[config.mk]
export PLATFORM = asap7
export DESIGN_NAME = div16x8_seq_ctrl
export DESIGN_NICKNAME = d
export VERILOG_FILES = /design/src/rtl/div16x8_seq_ctrl.sv
export SDC_FILE = /design/constraint.sdc
export NUM_CORES = 1
export LEC_CHECK = 0
export ABC_AREA = 1
export BUFFER_PORTS_ARGS = -buffer_cell BUFx2_ASAP7_75t_R
export CORE_MARGIN = 1.5
export CORE_UTILIZATION = 48
export CORNER = BC
export CTS_BUF_LIST = BUFx16f_ASAP7_75t_R
export DETAILED_ROUTE_END_ITERATION = 10
export GPL_TIMING_DRIVEN = 0
export PLACE_DENSITY_LB_ADDON = 0.12
export SYNTH_ARGS = -nofsm -noshare
export SYNTH_HDL_FRONTEND = slang
export SYNTH_SLANG_ARGS = --single-unit
[constraint.sdc]
# times in ps, capacitances in fF
create_clock -name clk -period 415 [get_ports clk]
set_input_delay 62.25 -clock clk [delete_from_list [all_inputs] [get_ports clk]]
set_output_delay 62.25 -clock clk [all_outputs]
set_load 10 [all_outputs]
[src/rtl/div16x8_seq_ctrl.sv]
// Sequential 16/8 restoring divider: one shared 9-bit restoring row is reused for
// 8 cycles. An optional approximate LSB-cell schedule is selected per request.
module div16x8_seq_ctrl #(
  parameter int APPROX_ROWS = 4
) (
  input  logic        clk,
  input  logic        rst_n,
  input  logic        in_valid,
  output logic        in_ready,
  input  logic [15:0] x,
  input  logic [7:0]  y,
  input  logic        approx_en,
  output logic        out_valid,
  input  logic        out_ready,
  output logic [7:0]  q,
  output logic [7:0]  r,
  output logic        ovf,
  output logic        dz
);

  typedef enum logic [1:0] {
    S_IDLE = 2'd0,
    S_RUN  = 2'd1,
    S_DONE = 2'd2
  } state_t;

  state_t      state_q, state_d;
  logic [8:0]  p_q, p_d;
  logic [6:0]  xs_q, xs_d;
  logic [7:0]  y_q, y_d;
  logic        approx_q, approx_d;
  logic        ovf_q, ovf_d;
  logic        dz_q, dz_d;
  logic [2:0]  j_q, j_d;
  logic [7:0]  q_q, q_d;
  logic [7:0]  r_q, r_d;

  logic        accept_s;
  logic [7:0]  approx_cell_s;
  logic [8:0]  borrow_s;
  logic [7:0]  rout_s;
  logic        qs_s;

  assign accept_s = in_valid & (state_q == S_IDLE);

  // State register
  always_ff @(posedge clk or negedge rst_n) begin
    if (!rst_n) begin
      state_q <= S_IDLE;
    end else begin
      state_q <= state_d;
    end
  end

  // Next-state logic
  always_comb begin
    state_d = state_q;
    case (state_q)
      S_IDLE: begin
        if (accept_s) state_d = S_RUN;
        else          state_d = S_IDLE;
      end
      S_RUN: begin
        if (j_q == 3'd0) state_d = S_DONE;
        else             state_d = S_RUN;
      end
      S_DONE: begin
        if (out_ready) state_d = S_IDLE;
        else           state_d = S_DONE;
      end
      default: state_d = S_IDLE;
    endcase
  end

  // Output logic
  always_comb begin
    in_ready  = (state_q == S_IDLE);
    out_valid = (state_q == S_DONE);
    q         = q_q;
    r         = r_q;
    ovf       = ovf_q;
    dz        = dz_q;
  end

  // Shared restoring row; the borrow chain must settle before qs selects each rout
  always_comb begin
    approx_cell_s = 8'h00;
    borrow_s      = 9'h000;
    rout_s        = 8'h00;
    for (int k = 0; k < 8; k++) begin
      if (approx_q && (int'(j_q) < APPROX_ROWS) && (k < (APPROX_ROWS - int'(j_q)))) begin
        approx_cell_s[k] = 1'b1;
      end else begin
        approx_cell_s[k] = 1'b0;
      end
      if (approx_cell_s[k]) begin
        borrow_s[k+1] = borrow_s[k] & (y_q[k] | ~p_q[k]);
      end else begin
        borrow_s[k+1] = (~p_q[k] & borrow_s[k]) | (~p_q[k] & y_q[k]) | (y_q[k] & borrow_s[k]);
      end
    end
    qs_s = ~borrow_s[8] | p_q[8];
    for (int k = 0; k < 8; k++) begin
      if (approx_cell_s[k]) begin
        rout_s[k] = p_q[k] | (qs_s & (y_q[k] ^ borrow_s[k]));
      end else if (qs_s) begin
        rout_s[k] = p_q[k] ^ y_q[k] ^ borrow_s[k];
      end else begin
        rout_s[k] = p_q[k];
      end
    end
  end

  // Datapath next values: load on accept, one quotient row per RUN cycle
  always_comb begin
    p_d      = p_q;
    xs_d     = xs_q;
    y_d      = y_q;
    approx_d = approx_q;
    ovf_d    = ovf_q;
    dz_d     = dz_q;
    j_d      = j_q;
    q_d      = q_q;
    r_d      = r_q;
    case (state_q)
      S_IDLE: begin
        if (accept_s) begin
          p_d      = x[15:7];
          xs_d     = x[6:0];
          y_d      = y;
          approx_d = approx_en;
          ovf_d    = (x[15:8] >= y);
          dz_d     = (y == 8'h00);
          j_d      = 3'd7;
          q_d      = 8'h00;
        end else begin
          j_d = j_q;
        end
      end
      S_RUN: begin
        q_d[j_q] = qs_s;
        if (j_q != 3'd0) begin
          p_d  = {rout_s, xs_q[6]};
          xs_d = {xs_q[5:0], 1'b0};
          j_d  = j_q - 3'd1;
        end else begin
          r_d = rout_s;
        end
      end
      S_DONE: begin
        j_d = j_q;
      end
      default: begin
        j_d = 3'd0;
      end
    endcase
  end

  // Datapath registers
  always_ff @(posedge clk or negedge rst_n) begin
    if (!rst_n) begin
      p_q      <= 9'h000;
      xs_q     <= 7'h00;
      y_q      <= 8'h00;
      approx_q <= 1'b0;
      ovf_q    <= 1'b0;
      dz_q     <= 1'b0;
      j_q      <= 3'd0;
      q_q      <= 8'h00;
      r_q      <= 8'h00;
    end else begin
      p_q      <= p_d;
      xs_q     <= xs_d;
      y_q      <= y_d;
      approx_q <= approx_d;
      ovf_q    <= ovf_d;
      dz_q     <= dz_d;
      j_q      <= j_d;
      q_q      <= q_d;
      r_q      <= r_d;
    end
  end

endmodule
==> results.toml, run 1 <==
[timing]
hold_viol = 0
tightestPinTransition_ps = 165.1
skew_ps = 4.679
final.setup.tns_ps = 0
drv_slew = 0
slew_headroom = 0.4840
min_period_ps = 392.4
setup_viol = 0
timing.final.crit_share = 0.9455
rsz0062_at_grt = "false"
fmax_ghz = 2.549

[logic_synthesis]
yosysMostFrequentCell = "INVx1"
synth_top_area_frac = 0.4228
synth_area_per_cell_um2 = 0.1341
yosys.area.top_type = "DFFASRHQNx1"
synth_area_um2 = 43.04
yosysSeqAreaShare = 0.4228
ys.flop_type = "DFFASRHQNx1"
ys_top_cells_by_count = "60 x INVx1, 48 x DFFASRHQNx1, 46 x AO21x1"
synth-seq-cells = 48
postSynth.asyncResetShare = 1.000
yosysWarnings = 1
ys_types = 35
syn_inst = 321
synth_area_leaders = "DFFASRHQNx1 42%, AO21x1 9.3%, NOR2x1 7.5%, INVx1 6.1%, NAND2x1 3.9%"

[placement]
port_buffers = 48
hpwl_um = 687.4
gp_congestion = 0.5331
placed_area_um2 = 50.58

[floorplan]
rows = 34
die_x_um = 12.47
ios = 49
die_h_um = 12.47
start_util = 0.4961
coreArea_um2 = 86.75
die_area_um2 = 155.5

[status]
outcome = "finished clean"

[clocking]
path_clk_slew_ps = 10
cts_buffers = 5
cts_htree_levels = 2
clockBufferDepth = 2
cts_root_buf = "BUFx16f"
ctsHoldBuffers = 0
clock-sinks = 48
cts_tree = "done"
clk_latency_ps = 35

[cells_and_area]
design_area_um2 = 52.44
nets = 456
drive_gt1_frac = 0.2424
diodes = 0
area_growth_pct = 21.85

[critical_path]
end_kind = "register"
critPathBufInv = 4
arrival_ps = 410
cp-start-kind = "register"
max_stage_delay_ps = 49
path_cells = "INVx1 -> NAND2x1 -> OAI21x1 -> AOI21x1 -> NOR2x1 -> INVx1 -> AO21x1 -> FAx1 -> INVx1 -> FAx1 -> FAx1 -> AO21x1 -> NAND2x1 -> BUFx2 -> OAI21x1 -> OAI21x1 -> AOI21x1 -> OAI21x1"
cpLargestDelayFamily = "compound AO/OA/AOI/OAI gates"
critical_path.most_common_cell = "OAI21x1"
cp_slowest_cell = "DFFASRHQNx1"
cp_max_fo = 10
required_ps = 432
path_class = "register to register"

[pwr]
leakagePower_uw = 0.02485
p_clk_frac = 0.117
power.switching_fraction = 0.4666
p_sw_uw = 725.4
seqPwrFrac = 0.232
comb_power_share = 0.651
ir_drop_mv = 7.233
intPower_uw = 829.4
power_density_nw_per_um2 = 29650

[drt]
vias = 3140
wl_per_cell_um = 1.789
first_pass_iters = 2
ant_nets = 0
drtIter0Drc = 51
drt_wl_total_um = 882
drc = 0
routed_via_density = 6.369

[global_route]
grt_pass1_wl_um = 1436
grt_overflow = 0
grt_pass1_vias = 2988
grt_max_degree = 49
track_usage = 0.07227

[worst_hold_path]
hold_class = "register to register"

[job]
cap_violations = 0
==> layout by cell type (no fill, tap or decap), types with 6 or more instances in the layout <==
cell type	count
TIEHIx1	48
DFFASRHQNx1	48
BUFx2	56
AOI21x1	10
OAI21x1	11
AND2x2	7
AO21x1	46
AND3x1	13
AO22x1	9
AO32x1	6
INVx1	61
NOR2x1	37
NAND2x1	19
==> area by class of cell <==
class	count	area [um2]
tap	68	1.983
clock inverter	3	0.1750
buffer	12	1.254
fill	554	34.31
clock buffer	5	1.604
sequential	48	18.20
tie	48	2.100
inverter	62	2.829
multi-input combinational	198	20.72
timing repair buffer	49	3.587
==> logic make-up (layout without fill, tap and decap cells) <==
kind of cell | Yosys count | count (layout) | share of synthesized area
flops | 48 | 48 | 0.4228
compound gates | 104 | 104 | 0.2595
xor+xnor | 3 | 3 | 0.01118
fa+ha+maj | 4 | 4 | 0.01728
buf+inv | 74 | 131 | 0.09485
simple gates | 87 | 87 | 0.1934
other cells | 1 | 48 | 0.001016
==> sequential cells by signal, summed over array words and instances (netlist names) <==
signal    cells
p_q           9
j_q           3
ovf           1
r             8
dz            1
xs_q          7
approx_q      1
q             8
y_q           8
state_q       2
==> power groups by stage <==
stage / Sequential [uW] / Clock [uW] / Combinational, uW
after global routing: 366 / 187 / 1060
final: 361 / 181 / 1010
after CTS: 363 / 182 / 1010
after global placement: 365 / 0 / 999
after floorplan: 358 / 0 / 889
after detailed placement: 366 / 0 / 1010
==> layer usage <==
metal / vias to the layer above / share of wire / wire, um / GRT usage
M1: 1200 / - / - / -
M2: 1730 / 0.38 / 335 / 0.1632
M3: 175 / 0.49 / 436 / 0.1473
M4: 35 / 0.083 / 73 / 0.02110
M5: 0 / 0.042 / 37 / 0.02064
M6: 0 / 0 / 0 / 0
M7: - / 0 / 0 / 0
==> worst reg2reg max path: stages (launching register included) <==
cell,delay [ps]
DFFASRHQNx1,49
INVx1,12
NAND2x1,20
OAI21x1,22
AOI21x1,16
NOR2x1,14
INVx1,7
AO21x1,20
FAx1,17
INVx1,13
FAx1,23
FAx1,25
AO21x1,28
NAND2x1,30
BUFx2,31
OAI21x1,14
OAI21x1,15
AOI21x1,12
OAI21x1,10
==> worst paths after layout <==
path	startpoint	endpoint	slack (ps)	cells after the start
max in group asynchronous	rst_n	y_q[7]$_DFFE_PN0P_	322	1
worst max-delay path	approx_q$_DFFE_PN0P_	p_q[4]$_DFFE_PN0P_	23	18
worst min register to register	r[6]$_DFFE_PN0P_	r[6]$_DFFE_PN0P_	41	1
min in group asynchronous	rst_n	r[3]$_DFFE_PN0P_	59	1
worst min-delay path	r[6]$_DFFE_PN0P_	r[6]$_DFFE_PN0P_	41	1
worst max register to register	approx_q$_DFFE_PN0P_	p_q[4]$_DFFE_PN0P_	23	18
==> timing repair <==
| action | CTS | global route |
|---|---|---|
| setup buffers | 0 | 1 |
| resized for setup | 0 | 0 |
| hold endpoints to repair | 0 | 0 |
| setup endpoints to repair | 0 | 1 |
==> stage by stage <==
step | hold slack [ps] | setup slack [ps] | std cells | utilization | power (uW)
4_1_cts | 41.36 | 19.82 | 492 | 0.6035 | 1556
3_5_place_dp | 41.03 | 22.43 | 484 | 0.5830 | 1373
3_3_place_gp | 39.94 | 26.45 | 484 | 0.5830 | 1363
2_1_floorplan | 37.88 | 55.38 | 368 | - | 1247
5_1_grt | 42.58 | 5.892 | 493 | 0.6045 | 1610
6_report | 40.88 | 22.62 | 493 | 0.6045 | 1555
(Power assumes the default switching activity.)
==> inputs of run 2 (changes only) <==
ABC_AREA = 0   (was 1)
==> results.toml, run 2 <==
[status]
outcome = "finished clean"

[floorplan]
coreArea_um2 = 82.27
rows = 33
start_util = 0.5035
die_h_um = 12.29
ios = 49
die_area_um2 = 151.0
die_x_um = 12.29

[worst_hold_path]
hold_class = "register to register"
hold_depth = 1

[job]
cap_violations = 0

[drt]
wirelength_m2_um = 333
routed_via_density = 6.562
wl_per_cell_um = 1.886
first_pass_iters = 3
vias = 3117
drtIter0Drc = 110
drc = 0
drt_wl_total_um = 896
dr_wl_m4_um = 110
ant_nets = 0
wl_m3_um = 424

[logic_synthesis]
yosys.area.top_type = "DFFASRHQNx1"
synth_area_um2 = 41.42
synth_area_leaders = "DFFASRHQNx1 44%, AO21x1 7.8%, INVx1 5.2%, OA211x2 4.8%, NAND2x1 4.2%"
syn_inst = 306
synth_top_area_frac = 0.4393
ys.flop_type = "DFFASRHQNx1"
postSynth.asyncResetShare = 1.000
synth_area_per_cell_um2 = 0.1354
synth-seq-cells = 48
ys_types = 37
yosysSeqAreaShare = 0.4393
yosysMostFrequentCell = "INVx1"
ys_top_cells_by_count = "49 x INVx1, 48 x DFFASRHQNx1, 37 x AO21x1"
yosysWarnings = 1

[cells_and_area]
largest_reg_flops = 9
area_growth_pct = 22.67
fillers = 485
multi_input_area_um2 = 19.77
nets = 440
regMostFlops = "p_q"
design_area_um2 = 50.81
diodes = 0
register_area_um2 = 18.20
layout_commonest_cell = "BUFx2"
drive_gt1_frac = 0.3130
final_cell_mix = "59 x BUFx2, 49 x INVx1, 48 x DFFASRHQNx1, 48 x TIEHIx1, 37 x AO21x1"
final_util = 0.6176

[critical_path]
reg2regPathDepth = 18
cp_max_fo = 10
end_kind = "register"
path_class = "register to register"
arrival_ps = 417
required_ps = 433
cp-start-kind = "register"

[timing]
tightestPinTransition_ps = 157.3
setup_viol = 0
min_period_ps = 399.3
timing.final.crit_share = 0.9622
drv_slew = 0
fmax_ghz = 2.504
skew_ps = 2.618
slew_headroom = 0.5083
hold_viol = 0
final.setup.tns_ps = 0
rsz0062_at_grt = "false"

[clocking]
clk_latency_ps = 33
clock-sinks = 48
cts_tree = "done"
clockBufferDepth = 2
cts_htree_levels = 2
ctsHoldBuffers = 0
cts_buffers = 5
path_clk_slew_ps = 10
cts_root_buf = "BUFx16f"

[placement]
placed_area_um2 = 48.90
port_buffers = 48
hpwl_um = 691.4
gp_congestion = 0.5579

[pwr]
power_uw = 1440
power_density_nw_per_um2 = 28350
ir_drop_mv = 7.150
leakagePower_uw = 0.02464

[global_route]
grt_pass1_vias = 2879
track_usage = 0.07393
grt_pass1_wl_um = 1446
grt_max_degree = 49
grt_overflow = 0
run 2: worst paths after layout:
check / startpoint / endpoint / slack [ps]
worst max register to register: j_q[0]$_DFFE_PN0P_ / p_q[7]$_DFFE_PN0P_ / 16
max in group asynchronous: rst_n / y_q[2]$_DFFE_PN0P_ / 324
worst min register to register: xs_q[4]$_DFFE_PN0P_ / xs_q[4]$_DFFE_PN0P_ / 39
min in group asynchronous: rst_n / xs_q[6]$_DFFE_PN0P_ / 62
worst max-delay path: j_q[0]$_DFFE_PN0P_ / p_q[7]$_DFFE_PN0P_ / 16
worst min-delay path: xs_q[4]$_DFFE_PN0P_ / xs_q[4]$_DFFE_PN0P_ / 39
run 2: worst max-delay path, cell delays in order (launching register included):
cell and delay, ps:
DFFASRHQNx1 43, BUFx3 22, NOR2x1 16, OR3x1 26, AOI22x1 15, OA21x2 23
OA21x2 18, OAI22x1 11, FAx1 19, INVx1 13, FAx1 25, FAx1 28
NOR2x1 11, OR3x1 20, NAND2x2 17, AND2x2 20, AO21x1 21, OA211x2 26
AOI21x1 9
run 2: logic make-up after synthesis:
group           count (synthesis)  share of synthesized area
xor+xnor                        4                    0.01584
compound gates                 95                     0.2453
other cells                     1                   0.001056
buf+inv                        66                    0.08377
fa+ha+maj                       4                    0.01795
simple gates                   88                     0.1968
flops                          48                     0.4393
run 2: area by class of cell:
cell class / instances / share of cell area
timing repair buffer: 49 / 0.07059
buffer: 14 / 0.02209
clock buffer: 5 / 0.03156
inverter: 51 / 0.04476
clock inverter: 3 / 0.004591
sequential: 48 / 0.3581
tie: 48 / 0.04132
multi-input combinational: 191 / 0.3891
tap: 66 / 0.03788
run 2: per-layer routing:
metal  part of all wire  up-vias  track usage
M6                    0        0            0
M1                    -     1187            -
M2                 0.37     1701       0.1707
M5                0.031        0      0.01743
M4                 0.12       28      0.02513
M3                 0.47      201       0.1470
M7                    0        -            0
run 2: metrics by stage:
stage | cells | hold WS, ps | worst slack, ps
final | 475 | 38.94 | 15.69
after detailed placement | 467 | 38.74 | 6.249
after global routing | 475 | 39.88 | 2.336
after floorplan | 353 | 37.17 | 32.89
after CTS | 475 | 39.02 | 4.512
after global placement | 467 | 38.56 | 7.834
run 2: report_power, final:
part,total [uW],internal (uW),switching [uW],leakage [uW]
logic,890,382,509,0.0173
clock network,186,113,72.2,0.00179
registers,364,301,63.6,0.00554
total,1440,796,645,0.0246
run 2: repair_timing:
item | CTS | global route
setup buffers | 0 | 1
gates resized for setup | 0 | 1
endpoints found under the setup margin | 0 | 7
==> inputs of run 3 (changes only) <==
ABC_CLOCK_PERIOD_IN_PS = 415   (was default)
GPL_TIMING_DRIVEN = default   (was 0)
==> results.toml, run 3 (synthesis results as in run 2) <==
[status]
outcome = "finished clean"

[drt]
ant_nets = 0
wirelength_m2_um = 347
vias = 3089
drc = 0
routed_via_density = 6.657
first_pass_iters = 4
wl_m3_um = 397
drtIter0Drc = 102
drt_wl_total_um = 871
dr_wl_m4_um = 96
wl_per_cell_um = 1.877

[clocking]
cts_setup_buffers = 0
cts_resized = 0
clockBufferDepth = 2
clock-sinks = 48
cts_root_buf = "BUFx16f"
clk_latency_ps = 33
path_clk_slew_ps = 9
cts_tree = "done"
cts_htree_levels = 2
cts_buffers = 5
ctsHoldBuffers = 0

[pwr]
seqPwrFrac = 0.267
intPower_uw = 779.6
comb_power_share = 0.604
ir_drop_mv = 5.651
leakagePower_uw = 0.02382
power.switching_fraction = 0.4482
power_density_nw_per_um2 = 28350
p_sw_uw = 633.2
p_clk_frac = 0.129

[floorplan]
coreArea_um2 = 82.27
ios = 49
die_x_um = 12.29
start_util = 0.5035
die_area_um2 = 151.0
rows = 33
die_h_um = 12.29

[cells_and_area]
final_cell_mix = "49 x INVx1, 48 x DFFASRHQNx1, 48 x TIEHIx1, 48 x BUFx2, 37 x AO21x1"
final_util = 0.6057
regMostFlops = "p_q"
layout_commonest_cell = "INVx1"
drive_gt1_frac = 0.2915
fillers = 477
largest_reg_flops = 9
nets = 429
area_growth_pct = 20.31
diodes = 0

[critical_path]
cp_max_fo = 10
cp-start-kind = "register"
rr_startpoint = "j_q[1]$_DFFE_PN0P_"
path_class = "register to register"
required_ps = 432
reg2regPathDepth = 17
arrival_ps = 406
end_kind = "register"
reg2reg_to = "p_q[6]$_DFFE_PN0P_"
reg2reg_slack_ps = 27

[timing]
drv_slew = 0
fmax_ghz = 2.576
setup_viol = 0
hold_viol = 0
timing.final.crit_share = 0.9355
slew_headroom = 0.4877
final.setup.tns_ps = 0
skew_ps = 2.911
rsz0062_at_grt = "false"
min_period_ps = 388.2
tightestPinTransition_ps = 163.9

[global_route]
grt_overflow = 0
grt_pass1_vias = 2898
track_usage = 0.07337
grt_max_degree = 49
grt_pass1_wl_um = 1431

[worst_hold_path]
hold_class = "register to register"
hold_end = "xs_q[6]$_DFFE_PN0P_"
min-delay-start = "xs_q[6]$_DFFE_PN0P_"
hold_depth = 1

[placement]
gp_congestion = 0.5457
port_buffers = 48
hpwl_um = 651.6

[job]
cap_violations = 0
## run 3: changes by cell type in the layout (fill, tap and decap cells not counted)
cell / change
BUFx3: +1
NAND2x1: +1
BUFx2: -11
BUFx6f: -1
INVx4: -2
INVx2: +2
NAND2x2: -1
## run 3: layout make-up
cell class,count,area (um2),share of cell area
clock buffer,5,1.604,0.03218
clock inverter,3,0.1750,0.003511
tie,48,2.100,0.04213
tap,66,1.925,0.03862
multi-input combinational,191,19.71,0.3956
sequential,48,18.20,0.3651
inverter,51,2.274,0.04564
timing repair buffer,52,3.849,0.07724
## run 3: worst max-delay path by stage
| stage | cells after the start | from | to |
|---|---|---|---|
| finish | 17 | j_q[1]$_DFFE_PN0P_ | p_q[6]$_DFFE_PN0P_ |
| global route | 16 | p_q[0]$_DFFE_PN0P_ | p_q[7]$_DFFE_PN0P_ |
| CTS | 16 | p_q[0]$_DFFE_PN0P_ | p_q[7]$_DFFE_PN0P_ |
| detailed placement | 16 | p_q[0]$_DFFE_PN0P_ | p_q[7]$_DFFE_PN0P_ |
| global placement | 16 | p_q[0]$_DFFE_PN0P_ | p_q[7]$_DFFE_PN0P_ |
| floorplan | 18 | j_q[0]$_DFFE_PN0P_ | p_q[7]$_DFFE_PN0P_ |
## run 3: critical path: stages, from the launching register on
cell	delay, ps
DFFASRHQNx1	44
BUFx3	23
AND3x1	18
OR3x1	21
OA21x2	17
OA21x2	15
OAI22x1	12
FAx1	16
INVx1	13
FAx1	18
FAx1	34
NOR2x1	12
OR3x1	25
NAND2x1	32
AND2x2	24
AO21x1	13
OA211x2	19
AO21x1	12
## run 3: metal layers
layer	vias up	global-route usage	share of wire
M2	1696	0.1752	0.40
M7	-	0	0
M1	1165	-	-
M4	28	0.02698	0.11
M5	0	0.02097	0.034
M6	0	0	0
M3	200	0.1371	0.46
## run 3: power groups by stage
stage / Sequential (uW) / Clock [uW] / Combinational [uW]
detailed placement: 381 / 0 / 851
global route: 384 / 188 / 890
global placement: 379 / 0 / 843
floorplan: 360 / 0 / 769
finish: 377 / 183 / 853
CTS: 378 / 183 / 852
## run 3: stage by stage
stage / hold WS (ps) / cells / total power, uW / instance area (um2) / setup slack [ps]
2_1_floorplan: 37.17 / 353 / 1130 / 43.48 / 32.89
3_3_place_gp: 38.57 / 456 / 1222 / 48.06 / 35.45
3_5_place_dp: 38.92 / 456 / 1232 / 48.06 / 29.68
4_1_cts: 39.13 / 464 / 1413 / 49.83 / 28.31
5_1_grt: 40.98 / 464 / 1463 / 49.83 / 13.77
6_report: 38.78 / 464 / 1413 / 49.83 / 26.79
